## src/rtl/mem_arb_pkg.sv

```systemverilog
// mem_arb_pkg: shared types and constants for the memory port arbiter.
// Imported by the arbiter, its picker and its interface users.
package mem_arb_pkg;

  typedef enum logic {
    IDLE = 1'b0,
    WAIT = 1'b1
  } state_e;

  localparam logic OWN_IF = 1'b0;
  localparam logic OWN_D  = 1'b1;

  localparam int LAT_W = 3;

endpackage

```

## src/rtl/mem_port_arbiter_if.sv

```systemverilog
// mem_port_arbiter_if: requester and memory side signals of the arbiter.
// slave = arbiter view, master = requesters/memory view.
interface mem_port_arbiter_if #(
  parameter int ADDR_W = 32,
  parameter int DATA_W = 32
);
  logic              if_req;
  logic [ADDR_W-1:0] if_addr;
  logic              if_gnt;
  logic              if_rvalid;
  logic [DATA_W-1:0] if_rdata;

  logic              d_req;
  logic              d_we;
  logic [ADDR_W-1:0] d_addr;
  logic [DATA_W-1:0] d_wdata;
  logic              d_gnt;
  logic              d_rvalid;
  logic [DATA_W-1:0] d_rdata;

  logic              mem_en;
  logic              mem_we;
  logic [ADDR_W-1:0] mem_addr;
  logic [DATA_W-1:0] mem_wdata;
  logic [DATA_W-1:0] mem_rdata;

  modport slave (
    input  if_req, if_addr,
    output if_gnt, if_rvalid, if_rdata,
    input  d_req, d_we, d_addr, d_wdata,
    output d_gnt, d_rvalid, d_rdata,
    output mem_en, mem_we, mem_addr, mem_wdata,
    input  mem_rdata
  );

  modport master (
    output if_req, if_addr,
    input  if_gnt, if_rvalid, if_rdata,
    output d_req, d_we, d_addr, d_wdata,
    input  d_gnt, d_rvalid, d_rdata,
    input  mem_en, mem_we, mem_addr, mem_wdata,
    output mem_rdata
  );
endinterface

```

## src/rtl/mem_arb_pick.sv

```systemverilog
// mem_arb_pick: combinational winner selection for the memory port.
// ARB_ROUND_ROBIN_EN: tie goes to the loser of the last grant.
module mem_arb_pick
  import mem_arb_pkg::*;
(
  input  logic if_req_i,
  input  logic d_req_i,
  input  logic starve_sat_i,
  input  logic last_own_i,
  output logic any_o,
  output logic own_o
);

`ifdef ARB_ROUND_ROBIN_EN
  logic unused_sat;
  assign unused_sat = starve_sat_i;
`else
  logic unused_last;
  assign unused_last = last_own_i;
`endif

  // pick owner; a lone requester always wins
  always_comb begin
    any_o = if_req_i | d_req_i;
    own_o = OWN_IF;
    unique case (1'b1)
      (if_req_i && d_req_i): begin
`ifdef ARB_ROUND_ROBIN_EN
        own_o = (last_own_i == OWN_IF) ? OWN_D : OWN_IF;
`else
        own_o = starve_sat_i ? OWN_IF : OWN_D;
`endif
      end
      (d_req_i && !if_req_i): own_o = OWN_D;
      default:                own_o = OWN_IF;
    endcase
  end

endmodule

```

## src/rtl/mem_port_arbiter.sv

```systemverilog
// mem_port_arbiter: shares one fixed-latency memory between IF and MEM.
// Optional macro ARB_ROUND_ROBIN_EN replaces the starvation escape.
module mem_port_arbiter
  import mem_arb_pkg::*;
#(
  parameter int ADDR_W     = 32,
  parameter int DATA_W     = 32,
  parameter int MEM_LAT    = 2,
  parameter int STARVE_MAX = 4
) (
  input  logic              clk,
  input  logic              rst,
  mem_port_arbiter_if.slave bus
);

  state_e             state_q, state_d;
  logic [LAT_W-1:0]   cnt_q, cnt_d;
  logic               own_q, we_q;
  logic               any_req, win_own;
  logic               grant, done;
  logic               gnt_if, gnt_d;
  logic               starve_sat, last_own;
  logic               if_rvalid_q, d_rvalid_q;
  logic [DATA_W-1:0]  if_rdata_q, d_rdata_q;
  logic [ADDR_W-1:0]  addr_sel;

`ifdef ARB_ROUND_ROBIN_EN
  logic last_q;
  assign starve_sat = 1'b0;
  assign last_own   = last_q;

  // remember the most recent winner for tie-breaks
  always_ff @(posedge clk) begin
    if (rst)        last_q <= OWN_IF;
    else if (grant) last_q <= win_own;
  end
`else
  logic [3:0] starve_q;
  assign starve_sat = (starve_q == 4'(STARVE_MAX));
  assign last_own   = OWN_IF;

  // count IF losses; saturate, clear on any IF grant
  always_ff @(posedge clk) begin
    if (rst)
      starve_q <= '0;
    else if (gnt_if)
      starve_q <= '0;
    else if (gnt_d && bus.if_req && !starve_sat)
      starve_q <= starve_q + 4'd1;
  end
`endif

  mem_arb_pick u_pick (
    .if_req_i     (bus.if_req),
    .d_req_i      (bus.d_req),
    .starve_sat_i (starve_sat),
    .last_own_i   (last_own),
    .any_o        (any_req),
    .own_o        (win_own)
  );

  assign grant  = (state_q == IDLE) && any_req && !rst;
  assign gnt_if = grant && (win_own == OWN_IF);
  assign gnt_d  = grant && (win_own == OWN_D);
  assign done   = (state_q == WAIT) && (cnt_q == '0);

  // state and latency counter register
  always_ff @(posedge clk) begin
    if (rst) begin
      state_q <= IDLE;
      cnt_q   <= '0;
    end else begin
      state_q <= state_d;
      cnt_q   <= cnt_d;
    end
  end

  // next state: count down the fixed memory latency
  always_comb begin
    state_d = state_q;
    cnt_d   = cnt_q;
    unique case (state_q)
      IDLE: begin
        if (grant) begin
          state_d = WAIT;
          cnt_d   = LAT_W'(MEM_LAT - 1);
        end
      end
      WAIT: begin
        if (cnt_q == '0) state_d = IDLE;
        else             cnt_d   = cnt_q - LAT_W'(1);
      end
      default: state_d = IDLE;
    endcase
  end

  // grant and memory strobe outputs, driven from the winner
  always_comb begin
    addr_sel      = '0;
    bus.mem_wdata = '0;
    bus.mem_we    = 1'b0;
    bus.if_gnt    = gnt_if;
    bus.d_gnt     = gnt_d;
    bus.mem_en    = grant;
    if (gnt_d) begin
      addr_sel      = bus.d_addr;
      bus.mem_wdata = bus.d_wdata;
      bus.mem_we    = bus.d_we;
    end else if (gnt_if) begin
      addr_sel = bus.if_addr;
    end
    bus.mem_addr = addr_sel;
  end

  // owner latch and response registers
  always_ff @(posedge clk) begin
    if (rst) begin
      own_q       <= OWN_IF;
      we_q        <= 1'b0;
      if_rvalid_q <= 1'b0;
      d_rvalid_q  <= 1'b0;
      if_rdata_q  <= '0;
      d_rdata_q   <= '0;
    end else begin
      if_rvalid_q <= done && (own_q == OWN_IF);
      d_rvalid_q  <= done && (own_q == OWN_D);
      if (grant) begin
        own_q <= win_own;
        we_q  <= gnt_d && bus.d_we;
      end
      if (done && (own_q == OWN_IF))
        if_rdata_q <= bus.mem_rdata;
      if (done && (own_q == OWN_D))
        d_rdata_q <= we_q ? '0 : bus.mem_rdata;
    end
  end

  assign bus.if_rvalid = if_rvalid_q;
  assign bus.if_rdata  = if_rdata_q;
  assign bus.d_rvalid  = d_rvalid_q;
  assign bus.d_rdata   = d_rdata_q;

endmodule

```

## src/flat_wrapper.sv

```systemverilog
// flat-port wrapper written by rule: the top's interface ports become plain ports
module mem_port_arbiter_flat import mem_arb_pkg::*;
#(
  parameter int ADDR_W     = 32,
  parameter int DATA_W     = 32,
  parameter int MEM_LAT    = 2,
  parameter int STARVE_MAX = 4
)
  (clk, rst, bus_if_req, bus_if_addr, bus_if_gnt, bus_if_rvalid, bus_if_rdata, bus_d_req, bus_d_we, bus_d_addr, bus_d_wdata, bus_d_gnt, bus_d_rvalid, bus_d_rdata, bus_mem_en, bus_mem_we, bus_mem_addr, bus_mem_wdata, bus_mem_rdata);
  mem_port_arbiter_if #(.ADDR_W(ADDR_W), .DATA_W(DATA_W)) bus_i ();
  input  logic clk;
  input  logic rst;
  input wire logic [$bits(bus_i.if_req)-1:0] bus_if_req;
  input wire logic [$bits(bus_i.if_addr)-1:0] bus_if_addr;
  output wire logic [$bits(bus_i.if_gnt)-1:0] bus_if_gnt;
  output wire logic [$bits(bus_i.if_rvalid)-1:0] bus_if_rvalid;
  output wire logic [$bits(bus_i.if_rdata)-1:0] bus_if_rdata;
  input wire logic [$bits(bus_i.d_req)-1:0] bus_d_req;
  input wire logic [$bits(bus_i.d_we)-1:0] bus_d_we;
  input wire logic [$bits(bus_i.d_addr)-1:0] bus_d_addr;
  input wire logic [$bits(bus_i.d_wdata)-1:0] bus_d_wdata;
  output wire logic [$bits(bus_i.d_gnt)-1:0] bus_d_gnt;
  output wire logic [$bits(bus_i.d_rvalid)-1:0] bus_d_rvalid;
  output wire logic [$bits(bus_i.d_rdata)-1:0] bus_d_rdata;
  output wire logic [$bits(bus_i.mem_en)-1:0] bus_mem_en;
  output wire logic [$bits(bus_i.mem_we)-1:0] bus_mem_we;
  output wire logic [$bits(bus_i.mem_addr)-1:0] bus_mem_addr;
  output wire logic [$bits(bus_i.mem_wdata)-1:0] bus_mem_wdata;
  input wire logic [$bits(bus_i.mem_rdata)-1:0] bus_mem_rdata;
  assign bus_i.if_req = bus_if_req;
  assign bus_i.if_addr = bus_if_addr;
  assign bus_if_gnt = bus_i.if_gnt;
  assign bus_if_rvalid = bus_i.if_rvalid;
  assign bus_if_rdata = bus_i.if_rdata;
  assign bus_i.d_req = bus_d_req;
  assign bus_i.d_we = bus_d_we;
  assign bus_i.d_addr = bus_d_addr;
  assign bus_i.d_wdata = bus_d_wdata;
  assign bus_d_gnt = bus_i.d_gnt;
  assign bus_d_rvalid = bus_i.d_rvalid;
  assign bus_d_rdata = bus_i.d_rdata;
  assign bus_mem_en = bus_i.mem_en;
  assign bus_mem_we = bus_i.mem_we;
  assign bus_mem_addr = bus_i.mem_addr;
  assign bus_mem_wdata = bus_i.mem_wdata;
  assign bus_i.mem_rdata = bus_mem_rdata;
  mem_port_arbiter #(.ADDR_W(ADDR_W), .DATA_W(DATA_W), .MEM_LAT(MEM_LAT), .STARVE_MAX(STARVE_MAX)) u_core (.clk(clk), .rst(rst), .bus(bus_i));
endmodule
```

## config.mk

```make
export PLATFORM = ihp-sg13g2
export DESIGN_NAME = mem_port_arbiter_flat
export DESIGN_NICKNAME = d
export VERILOG_FILES = /design/src/rtl/mem_arb_pkg.sv /design/src/rtl/mem_port_arbiter_if.sv /design/src/rtl/mem_arb_pick.sv /design/src/rtl/mem_port_arbiter.sv /design/src/flat_wrapper.sv
export SDC_FILE = /design/constraint.sdc
export NUM_CORES = 1
export LEC_CHECK = 0
export ABC_AREA = 1
export BUFFER_PORTS_ARGS = -buffer_cell sg13g2_buf_1
export CAP_MARGIN = 20
export CORE_AREA = 20 20 199 131
export CTS_CLUSTER_SIZE = 5
export DETAILED_ROUTE_END_ITERATION = 8
export DIE_AREA = 0 0 219 151
export HOLD_SLACK_MARGIN = 0.02
export MAX_ROUTING_LAYER = Metal4
export PLACE_DENSITY = 0.72
export SYNTH_ARGS = -nofsm -noshare
export SYNTH_HDL_FRONTEND = slang
export SYNTH_HIERARCHICAL = 1
export SYNTH_SLANG_ARGS = --single-unit
```

## constraint.sdc

```tcl
create_clock -name clk -period 3.05 [get_ports clk]
set_clock_uncertainty 0.15 [all_clocks]
set_input_delay 0.61 -clock clk [delete_from_list [all_inputs] [get_ports clk]]
set_output_delay 0.61 -clock clk [all_outputs]
set_load 0.03 [all_outputs]
```

Word-level counts from Yosys, hierarchy flattened
Cells that the tools add are included.
{"block": "word_totals", "inputBits": 133, "out_inout_bits": 134, "word_cells": 49, "register_bits": 76}
{"block": "op_classes", "n_addsub": 2, "n_reduce_logical": 18, "n_bitwise": 4, "eq_ne": 3, "mux": 13}
{"op": "32-bit two-way mux", "n": 4}
{"op": "1-bit logical AND", "n": 12}
{"op": "3-bit two-way mux", "n": 2}
{"op": "3-bit one-hot mux with 2 select lines", "n": 1}
{"op": "4-bit by 1-bit adder with 4-bit output, second input constant", "n": 1}
{"op": "4-bit by 3-bit == test with 1-bit output, second input constant", "n": 1}
{"op": "1-bit two-way mux", "n": 4}
{"op": "1-bit one-hot mux with 2 select lines", "n": 2}
{"op": "1-bit logical NOT", "n": 3}
{"op": "3-bit logical NOT", "n": 1}
{"op": "1-bit inverter", "n": 3}
{"op": "3-bit by 1-bit subtractor with 3-bit output, second input constant", "n": 1}
{"op": "2-bit by 1-bit != test with 1-bit output, second input constant", "n": 1}
{"op": "2-bit != test, second input constant", "n": 1}
{"op": "2-bit AND reduction", "n": 1}
{"op": "2-bit OR reduction", "n": 1}
{"op": "1-bit bitwise OR", "n": 1}

Logic depth before layout (Yosys ltp)
Gate-level depths: netlist (run 1).
{"block": "depth", "depth_word": 7, "depth_mapped": 11}

Cells and area by module
Netlist (run 1), hierarchy kept.
{"module": "mem_port_arbiter", "area_per_inst_um2": 7566.0, "instances": 1, "cells_each": 535}
{"module": "mem_arb_pick", "area_per_inst_um2": 34.5, "instances": 1, "cells_each": 3}

Worst setup path before layout (run 1)
OpenSTA, ideal clock, no wires.
{"block": "synth_path", "path_type": "in2out", "from": "in bus_if_req", "to": "out bus_mem_addr[10]", "slack_ns": 0.847, "n_path_buf": 1, "arrival_time_ns": 1.443, "stages": 6, "cell_sequence": "nand2b_1 nand2_2 nor2_2 nand2_2 buf_2 o21ai_1"}
{"block": "synth_between", "word_cells_on_any_way": 12}
{"item": "from (decl)", "line_no": "flat_wrapper.sv:13", "source": "input wire logic [$bits(bus_i.if_req)-1:0] bus_if_req;"}
{"item": "1-bit bitwise OR *", "line_no": "mem_arb_pick.sv:24", "source": "any_o = if_req_i | d_req_i;"}
{"item": "1-bit logical AND * (2 in series)", "line_no": "mem_port_arbiter.sv:62", "source": "assign grant = (state_q == IDLE) && any_req && !rst;"}
{"item": "named net bus_mem_en", "line_no": "flat_wrapper.sv:25", "source": "output wire logic [$bits(bus_i.mem_en)-1:0] bus_mem_en;"}
{"item": "1-bit logical AND", "line_no": "mem_port_arbiter.sv:63", "source": "assign gnt_if = grant && (win_own == OWN_IF);"}
{"item": "32-bit two-way mux", "line_no": "mem_port_arbiter.sv:109", "source": "end else if (gnt_if) begin"}
{"item": "32-bit two-way mux *", "line_no": "mem_port_arbiter.sv:105", "source": "if (gnt_d) begin"}
{"item": "to (decl)", "line_no": "flat_wrapper.sv:27", "source": "output wire logic [$bits(bus_i.mem_addr)-1:0] bus_mem_addr;"}
The timed path passes the listed nets; every way through them passes the cells marked *.

Final worst setup path (run 1)
{"block": "layout_path", "from": "in bus_if_req", "to": "out bus_mem_addr[6]"}
{"block": "layout_between", "word_cells_on_any_way": 12}
{"item": "1-bit bitwise OR *", "line_no": "mem_arb_pick.sv:24"}
{"item": "named net u_core.any_req", "line_no": "mem_port_arbiter.sv:19", "source": "logic any_req, win_own;"}
{"item": "1-bit logical AND * (2 in series)", "line_no": "mem_port_arbiter.sv:62"}
{"item": "1-bit logical AND", "line_no": "mem_port_arbiter.sv:63"}
{"item": "32-bit two-way mux", "line_no": "mem_port_arbiter.sv:109"}
{"item": "32-bit two-way mux *", "line_no": "mem_port_arbiter.sv:105"}
Marks and branches as above.

==> results.cfg, run 1 <==
[detailed_routing]
drt-metal2-wl_um = 11700
metal3_length_um = 9400
wire_per_inst_um = 23.8
drc = 0
route.metal4.wl_um = 467
firstDrtPassIters = 4
antenna_left = 0
vias_per_cell = 4.85
drt_iter0_markers = 203
routed_wl_um = 21600
vias = 4397

[clock_network]
cts_num_sinks = 76
cts_setup_buffers = 0
cts_tree = built
cts_buffer_depth = 2
clk_pin_slew_worst_paths_ps = 30
clk_latency_ps = 300
ctsResizeCount = 0
clockRootBuffer = buf_8
hold_buffers = 0
cts_max_level = 4
cts_buffers = 17

[sta]
worstMarginPinSlew_ps = 452
min_period_over_period = 0.815
tns_ps = 0
rsz0062_at_grt = no
layout_min_cycle_time_ps = 2490
finalHoldViolCount = 0
max_clock_freq_ghz = 0.402
slew_headroom = 0.820
finalSetupViolCount = 0
timing.final.ws_setup_ps = 564
drv_fanout = 1
report.final.slew_viol_count = 0

[cells_and_area]
final_common_cell = buf_1
final_nets = 1038
finalNonFillerCells = 907
areaGrowthSynthToFinish_pct = 40.8
antennaDiodeCount = 0
postLayoutCellArea_sq_um = 10700
drive_above_1_share = 0.0342
final_cell_mix = buf_1 (308), nor2_1 (107), dfrbpq_1 (76), tiehi (76), nand2_1 (73)

[global_route]
antenna_found_initial = 0
grt_pass1_vias = 4528
grt_pass1_wl_um = 31700
grt_max_degree = 17
grt.total_usage = 0.121
grt-ovfl-total = 0

[hold_path]
hold_depth = 2
hold_end = u_core/cnt_q[2]
hold_class = reg -> reg
hold_start = u_core/cnt_q[2]

[setup_path]
critPathMaxFanout = 8
path_delay_family = buffers and inverters
worst_path_largest_cell_delay_ps = 190
critPathKind = in -> out
reg2reg_from = u_core/state_q
worstReg2RegEnd = u_core/bus.if_rdata[25]
path_buf_inv = 4
cp_slowest_cell = buf_1
endpoint_kind = output port
crit_chain = buf_1 -> nand2b_1 -> nand2_2 -> nor3_2 -> buf_1 -> buf_1 -> nand2_1 -> o21ai_1 -> buf_1
reg2reg_depth = 9
worstPathArrival_ps = 1730
setup.worst_path.start_class = primary input
reg2reg_slack_ps = 1190
critPathLaunch = bus_if_req
crit_path_frequent_cell = buf_1
required_ps = 2290

[pwr]
power.density_nw_per_um2 = 269
ir_drop_mv = 4.59
leakage_nw = 562

[floorplanning]
ios = 267
die_area_sq_um = 33100
row_count = 28
initial_core_util = 0.402
core_sq_um = 18900
taps = 0
die_h_um = 151
dieWidth_um = 219

[place]
pre_cts_ws_ps = 558
dp.cells = 886
hpwl_um = 18600
place_congestion = 0.762
io_buffers = 266
postPlaceCellArea_sq_um = 9920

[synthesis]
syn_inst = 537
yosys_warnings = 5
synth_area_per_cell_sq_um = 14.1
syn_area_sq_um = 7590

[status]
violations = max-fanout violations
status = finished, violations left

[run]
cap_violations = 0
[worst min-delay path, cell delays in order (launching register included)]
cell	delay, ps
dfrbpq_1	180
nand3_1	40
nor2_1	30
[how the worst max path moves through the flow]
| stage | to | depth (start not counted) |
|---|---|---|
| floorplan | bus_mem_addr[10] | 6 |
| global placement | bus_mem_addr[10] | 9 |
| detailed placement | bus_mem_addr[6] | 9 |
| CTS | bus_mem_addr[6] | 9 |
| global route | bus_mem_addr[4] | 9 |
| finish | bus_mem_addr[6] | 9 |
[metrics by stage]
step	power [mW]	utilization	hold WS (ps)
6_report	2.87	0.566	129
5_1_grt	2.96	0.566	142
4_1_cts	2.89	0.566	133
3_5_place_dp	1.77	0.525	124
3_3_place_gp	1.77	0.525	143
2_1_floorplan	1.66	-	109
[metal layers]
| layer | vias up | global-route usage | share of wire |
|---|---|---|---|
| Metal1 | 2400 | - | - |
| Metal5 | - | - | 0 |
| Metal4 | 0 | 0 | 0.022 |
| Metal2 | 1937 | 0.217 | 0.54 |
| Metal3 | 60 | 0.139 | 0.44 |
[power breakdown]
| part | internal (mW) | switching, mW |
|---|---|---|
| combinational | 0.105 | 0.221 |
| sequential | 1.41 | 0.0171 |
| clock | 0.788 | 0.326 |
| total | 2.31 | 0.564 |
[registers in the layout, summed over array words and instances (netlist names)]
signal,count
u_core/bus.if_rdata,32
u_core/cnt_q,3
u_core/bus.d_rvalid,1
u_core/own_q,1
u_core/state_q,1
u_core/starve_q,4
u_core/bus.if_rvalid,1
u_core/bus.d_rdata,32
u_core/we_q,1
[final cells by class]
class,count,area [sq um]
tie,76,552
clock buffer,17,749
timing repair buffer,310,2250
fill,1101,8210
multi-input combinational,374,3100
inverter,50,292
clock inverter,4,21.8
sequential,76,3720
No activity file was read; power rests on OpenSTA's default activity.
==> inputs of run 2 (changes only) <==
--- a/config.mk
+++ b/config.mk
@@ -5,16 +5,16 @@
 export SDC_FILE = /design/constraint.sdc
 export NUM_CORES = 1
 export LEC_CHECK = 0
-export ABC_AREA = 1
+export ABC_AREA = 0
 export BUFFER_PORTS_ARGS = -buffer_cell sg13g2_buf_1
 export CAP_MARGIN = 20
-export CORE_AREA = 20 20 199 131
+export CORE_AREA = 20 20 200 132
 export CTS_CLUSTER_SIZE = 5
 export DETAILED_ROUTE_END_ITERATION = 8
-export DIE_AREA = 0 0 219 151
+export DIE_AREA = 0 0 220 152
 export HOLD_SLACK_MARGIN = 0.02
 export MAX_ROUTING_LAYER = Metal4
-export PLACE_DENSITY = 0.72
+export PLACE_DENSITY = 0.74
 export SYNTH_ARGS = -nofsm -noshare
 export SYNTH_HDL_FRONTEND = slang
 export SYNTH_HIERARCHICAL = 1
==> constraint.sdc (replaced) <==
create_clock -name clk -period 2.2 [get_ports clk]
set_clock_uncertainty 0.15 [all_clocks]
set_input_delay 0.44 -clock clk [delete_from_list [all_inputs] [get_ports clk]]
set_output_delay 0.44 -clock clk [all_outputs]
set_load 0.03 [all_outputs]
==> results.cfg, run 2 <==
[place]
place_congestion = 0.741
postPlaceCellArea_sq_um = 10100
io_buffers = 266
hpwl_um = 19000

[sta]
min_period_over_period = 0.956
slew_headroom = 0.795
finalHoldViolCount = 0
drv_fanout = 1
layout_min_cycle_time_ps = 2100
finalSetupViolCount = 0
worstMarginPinSlew_ps = 515
report.final.slew_viol_count = 0
max_clock_freq_ghz = 0.475

[detailed_routing]
drc = 0
vias_per_cell = 4.96
route.metal4.wl_um = 147
wire_per_inst_um = 24.9
top_layer = Metal4
metal3_length_um = 9670
firstDrtPassIters = 4
drt-metal2-wl_um = 12000
vias = 4361
antenna_left = 0
routed_wl_um = 21900
drt_iter0_markers = 165

[setup_path]
worst_path_largest_cell_delay_ps = 200
path_buf_inv = 4
path_delay_family = buffers and inverters
critPathKind = reg -> out
required_ps = 1610
crit_chain = nor4_2 -> a21oi_1 -> buf_2 -> buf_1 -> buf_2 -> nor2b_1 -> a21oi_1 -> nor2_1 -> buf_1
worstPathArrival_ps = 1510
endpoint_kind = output port
cp_slowest_cell = dfrbpq_1
critPathMaxFanout = 8
setup.worst_path.start_class = flip-flop

[cells_and_area]
multiInputGateArea_sq_um = 3370
antennaDiodeCount = 0
regArea_sq_um = 3720
final_common_cell = buf_1
areaGrowthSynthToFinish_pct = 42.8
postLayoutCellArea_sq_um = 10900
drive_above_1_share = 0.0523
final_nets = 1010
nFillCells = 1086
final_cell_mix = buf_1 (306), a21oi_1 (100), dfrbpq_1 (76), tiehi (76), nand2b_1 (66)

[pwr]
seq_power_share = 0.495
clkPwrFrac = 0.385
p_sw_frac = 0.189
internal_power_mw = 3.23
power.density_nw_per_um2 = 364
p_switching_mw = 0.754
leakage_nw = 555
ir_drop_mv = 10.2
comb_power_share = 0.120
finalPower_mw = 3.98

[global_route]
grt-ovfl-total = 0
grt_max_degree = 17
grt.total_usage = 0.120
grt_pass1_wl_um = 32600
antenna_found_initial = 0
grt_pass1_vias = 4701

[synthesis]
syn_inst = 497
syn_area_sq_um = 7660
yosys_warnings = 5
synth_area_per_cell_sq_um = 15.4

[run]
cap_violations = 0

[floorplanning]
initial_core_util = 0.403
taps = 0
core_sq_um = 19000
die_area_sq_um = 33400
row_count = 28
die_h_um = 152
dieWidth_um = 220
ios = 267

[clock_network]
clockRootBuffer = buf_8
cts_tree = built
clk_pin_slew_worst_paths_ps = 30
cts_buffer_depth = 2
hold_buffers = 0
cts_max_level = 4
cts_buffers = 17
cts_num_sinks = 76
clk_latency_ps = 290

[hold_path]
hold_class = reg -> reg

[status]
violations = max-fanout violations
status = finished, violations left
run 2: cell types whose count changed in the layout (fill, tap and decap cells not counted), sizes merged, moves of 8 or more:
cell,previous run,this run
and2,0,35
nor2,108,40
a21oi,39,100
nand2,76,35
o21ai,38,3
nor3,34,5
nand3,9,1
nand2b,29,67
inv,54,15
buf,327,347
nand3b,0,32
run 2: path summary, 6_finish.rpt:
| kind | startpoint | to | slack (ps) | cells past startpoint |
|---|---|---|---|---|
| setup / recovery | u_core/starve_q[0] | bus_mem_addr[30] | 100 | 9 |
| hold / removal | u_core/bus.d_rdata[18] | u_core/bus.d_rdata[18] | 150 | 2 |
| hold reg to reg | u_core/bus.d_rdata[18] | u_core/bus.d_rdata[18] | 150 | 2 |
| setup reg to reg | u_core/state_q | u_core/bus.if_rdata[31] | 650 | 6 |
run 2: timing repair:
item	CTS	global route
endpoints found under the setup margin	1	20
resized for setup	1	19
setup buffers	0	0
run 2: metal layers:
metal | vias to the layer above | global-route usage
Metal3 | 44 | 0.141
Metal1 | 2370 | -
Metal2 | 1947 | 0.212
Metal4 | 0 | 0
Metal5 | - | -
run 2: layout make-up:
cell class,count,area share
timing repair buffer,330,0.225
inverter,11,0.00547
tie,76,0.0504
clock buffer,17,0.0685
multi-input combinational,365,0.309
clock inverter,4,0.00199
sequential,76,0.340
run 2: worst reg2reg max path, delay by kind of cell, from the launching register on:
kind	cells	stage delay (ps)
AO/OA/AOI/OAI	1	70
buffers and inverters	2	360
flip-flops	1	230
AND/OR/NAND/NOR	3	620
run 2: stage by stage:
step	setup slack [ps]	hold slack, ps	setup TNS, ps	utilization	cells
after floorplan	386	149	0	-	572
after global placement	170	139	0	0.533	858
after detailed placement	128	143	0	0.533	858
after CTS	2.61	152	0	0.573	879
after global routing	-19.5	163	-79.9	0.576	879
final	96.2	148	0	0.576	879
run 2: power groups by stage:
stage	registers, mW	logic, mW	clock network [mW]
finish	1.97	0.478	1.53
CTS	1.97	0.475	1.56
global route	1.97	0.526	1.61
floorplan	2.03	0.279	0
detailed placement	1.99	0.472	0
global placement	1.99	0.469	0
==> inputs of run 3 (changes only) <==
--- a/config.mk
+++ b/config.mk
@@ -9,6 +9,7 @@
 export BUFFER_PORTS_ARGS = -buffer_cell sg13g2_buf_1
 export CAP_MARGIN = 20
 export CORE_AREA = 20 20 200 132
+export CTS_BUF_LIST = sg13g2_buf_8
 export CTS_CLUSTER_SIZE = 5
 export DETAILED_ROUTE_END_ITERATION = 8
 export DIE_AREA = 0 0 220 152
==> results.cfg, run 3 (synthesis results as in run 2) <==
[clock_network]
cts_tree = built
clk_pin_slew_worst_paths_ps = 30
cts_num_sinks = 76
cts_buffer_depth = 2
clockRootBuffer = buf_8
cts_max_level = 4
clk_latency_ps = 220
cts_buffers = 17

[pwr]
p_switching_mw = 0.664
power.density_nw_per_um2 = 318
clkPwrFrac = 0.274
ir_drop_mv = 12.9
comb_power_share = 0.141
internal_power_mw = 2.70
leakage_nw = 565
seq_power_share = 0.585
p_sw_frac = 0.197

[place]
io_buffers = 266
postPlaceCellArea_sq_um = 10100
hpwl_um = 19000
place_congestion = 0.741
dp.cells = 858

[floorplanning]
initial_core_util = 0.403
ios = 267
core_sq_um = 19000
dieWidth_um = 220
taps = 0
row_count = 28
die_area_sq_um = 33400
die_h_um = 152

[cells_and_area]
final_cell_mix = buf_1 (318), a21oi_1 (100), dfrbpq_1 (76), tiehi (76), nand2b_1 (66)
final_nets = 1010
multiInputGateArea_sq_um = 3370
finalNonFillerCells = 879
nFillCells = 1118
areaGrowthSynthToFinish_pct = 38.0
final_common_cell = buf_1
postLayoutCellArea_sq_um = 10600
fin_util = 0.556
regArea_sq_um = 3720
drive_above_1_share = 0.0387
antennaDiodeCount = 0

[detailed_routing]
metal3_length_um = 9700
antenna_left = 0
wire_per_inst_um = 24.9
drt_iter0_markers = 157
route.metal4.wl_um = 93
vias_per_cell = 4.97
routed_wl_um = 21800
drc = 0
firstDrtPassIters = 4
drt-metal2-wl_um = 12100
vias = 4366

[global_route]
grt-ovfl-total = 0
grt_pass1_vias = 4703
grt_max_degree = 17
antenna_found_initial = 0
grt_pass1_wl_um = 32600
grt.total_usage = 0.120

[sta]
layout_min_cycle_time_ps = 2090
drv_fanout = 1
finalSetupViolCount = 0
max_clock_freq_ghz = 0.479
fin_hold_ws_ps = 148
worstMarginPinSlew_ps = 513
finalHoldViolCount = 0
min_period_over_period = 0.950
tns_ps = 0
slew_headroom = 0.795
report.final.slew_viol_count = 0

[setup_path]
crit_path_frequent_cell = buf_1
critPathLaunch = u_core/starve_q[0]
path_delay_family = buffers and inverters
critPathMaxFanout = 8
critPathKind = reg -> out
worstPathArrival_ps = 1500
reg2reg_slack_ps = 650
reg2reg_from = u_core/state_q
reg2reg_depth = 6
crit_chain = nor4_2 -> a21oi_1 -> buf_2 -> buf_1 -> buf_1 -> nor2b_1 -> a21oi_1 -> nor2_1 -> buf_1
crit_end = bus_mem_addr[18]
path_buf_inv = 4
cp_slowest_cell = dfrbpq_1
worstReg2RegEnd = u_core/bus.if_rdata[31]
required_ps = 1610
worst_path_largest_cell_delay_ps = 210
endpoint_kind = output port
setup.worst_path.start_class = flip-flop
cp_num_cells = 9

[status]
violations = max-fanout violations
status = finished, violations left

[hold_path]
hold_class = reg -> reg

[run]
cap_violations = 0
run 3: metal layers:
layer | vias up | share of wire | global-route usage
Metal5 | - | 0 | -
Metal4 | 0 | 0.0043 | 0
Metal3 | 27 | 0.44 | 0.141
Metal2 | 1967 | 0.55 | 0.211
Metal1 | 2372 | - | -
run 3: layout make-up:
cell class	count	area share
clock buffer	17	0.0379
inverter	11	0.00567
clock inverter	4	0.00206
sequential	76	0.352
multi-input combinational	365	0.319
timing repair buffer	330	0.231
tie	76	0.0522
run 3: repair_timing:
item | in CTS | in global routing
setup endpoints to repair | 0 | 18
gates resized for setup | 0 | 8
hold buffers | 0 | 0
setup buffers | 0 | 0
run 3: power groups by stage:
stage               clock [mW]  sequential (mW)  combinational, mW
global route             0.986             1.97              0.523
CTS                      0.945             1.97              0.474
global placement             0             1.99              0.469
finish                   0.921             1.97              0.475
detailed placement           0             1.99              0.472
floorplan                    0             2.03              0.279
run 3: worst min path at each step:
stage                                      start                      to  slack (ps)  cells past startpoint
after floorplan               u_core/starve_q[3]      u_core/starve_q[3]         150                      2
after global placement     u_core/bus.d_rdata[5]   u_core/bus.d_rdata[5]         140                      2
after detailed placement  u_core/bus.d_rdata[24]  u_core/bus.d_rdata[24]         140                      2
after CTS                 u_core/bus.d_rdata[28]  u_core/bus.d_rdata[28]         150                      2
after global routing      u_core/bus.d_rdata[22]  u_core/bus.d_rdata[22]         160                      2
final                     u_core/bus.d_rdata[18]  u_core/bus.d_rdata[18]         150                      2
run 3: tightest hold or removal path: cells and delay by family (launching register included):
| family | cells | cell delay [ps] |
|---|---|---|
| simple gates | 1 | 40 |
| compound gates | 1 | 50 |
| flops | 1 | 170 |
run 3: stage by stage:
stage          setup slack [ps]  power (mW)
2_1_floorplan               386        2.31
3_3_place_gp                170        2.45
3_5_place_dp                128        2.46
4_1_cts                    43.2        3.39
5_1_grt                   -14.1        3.48
6_report                    111        3.37
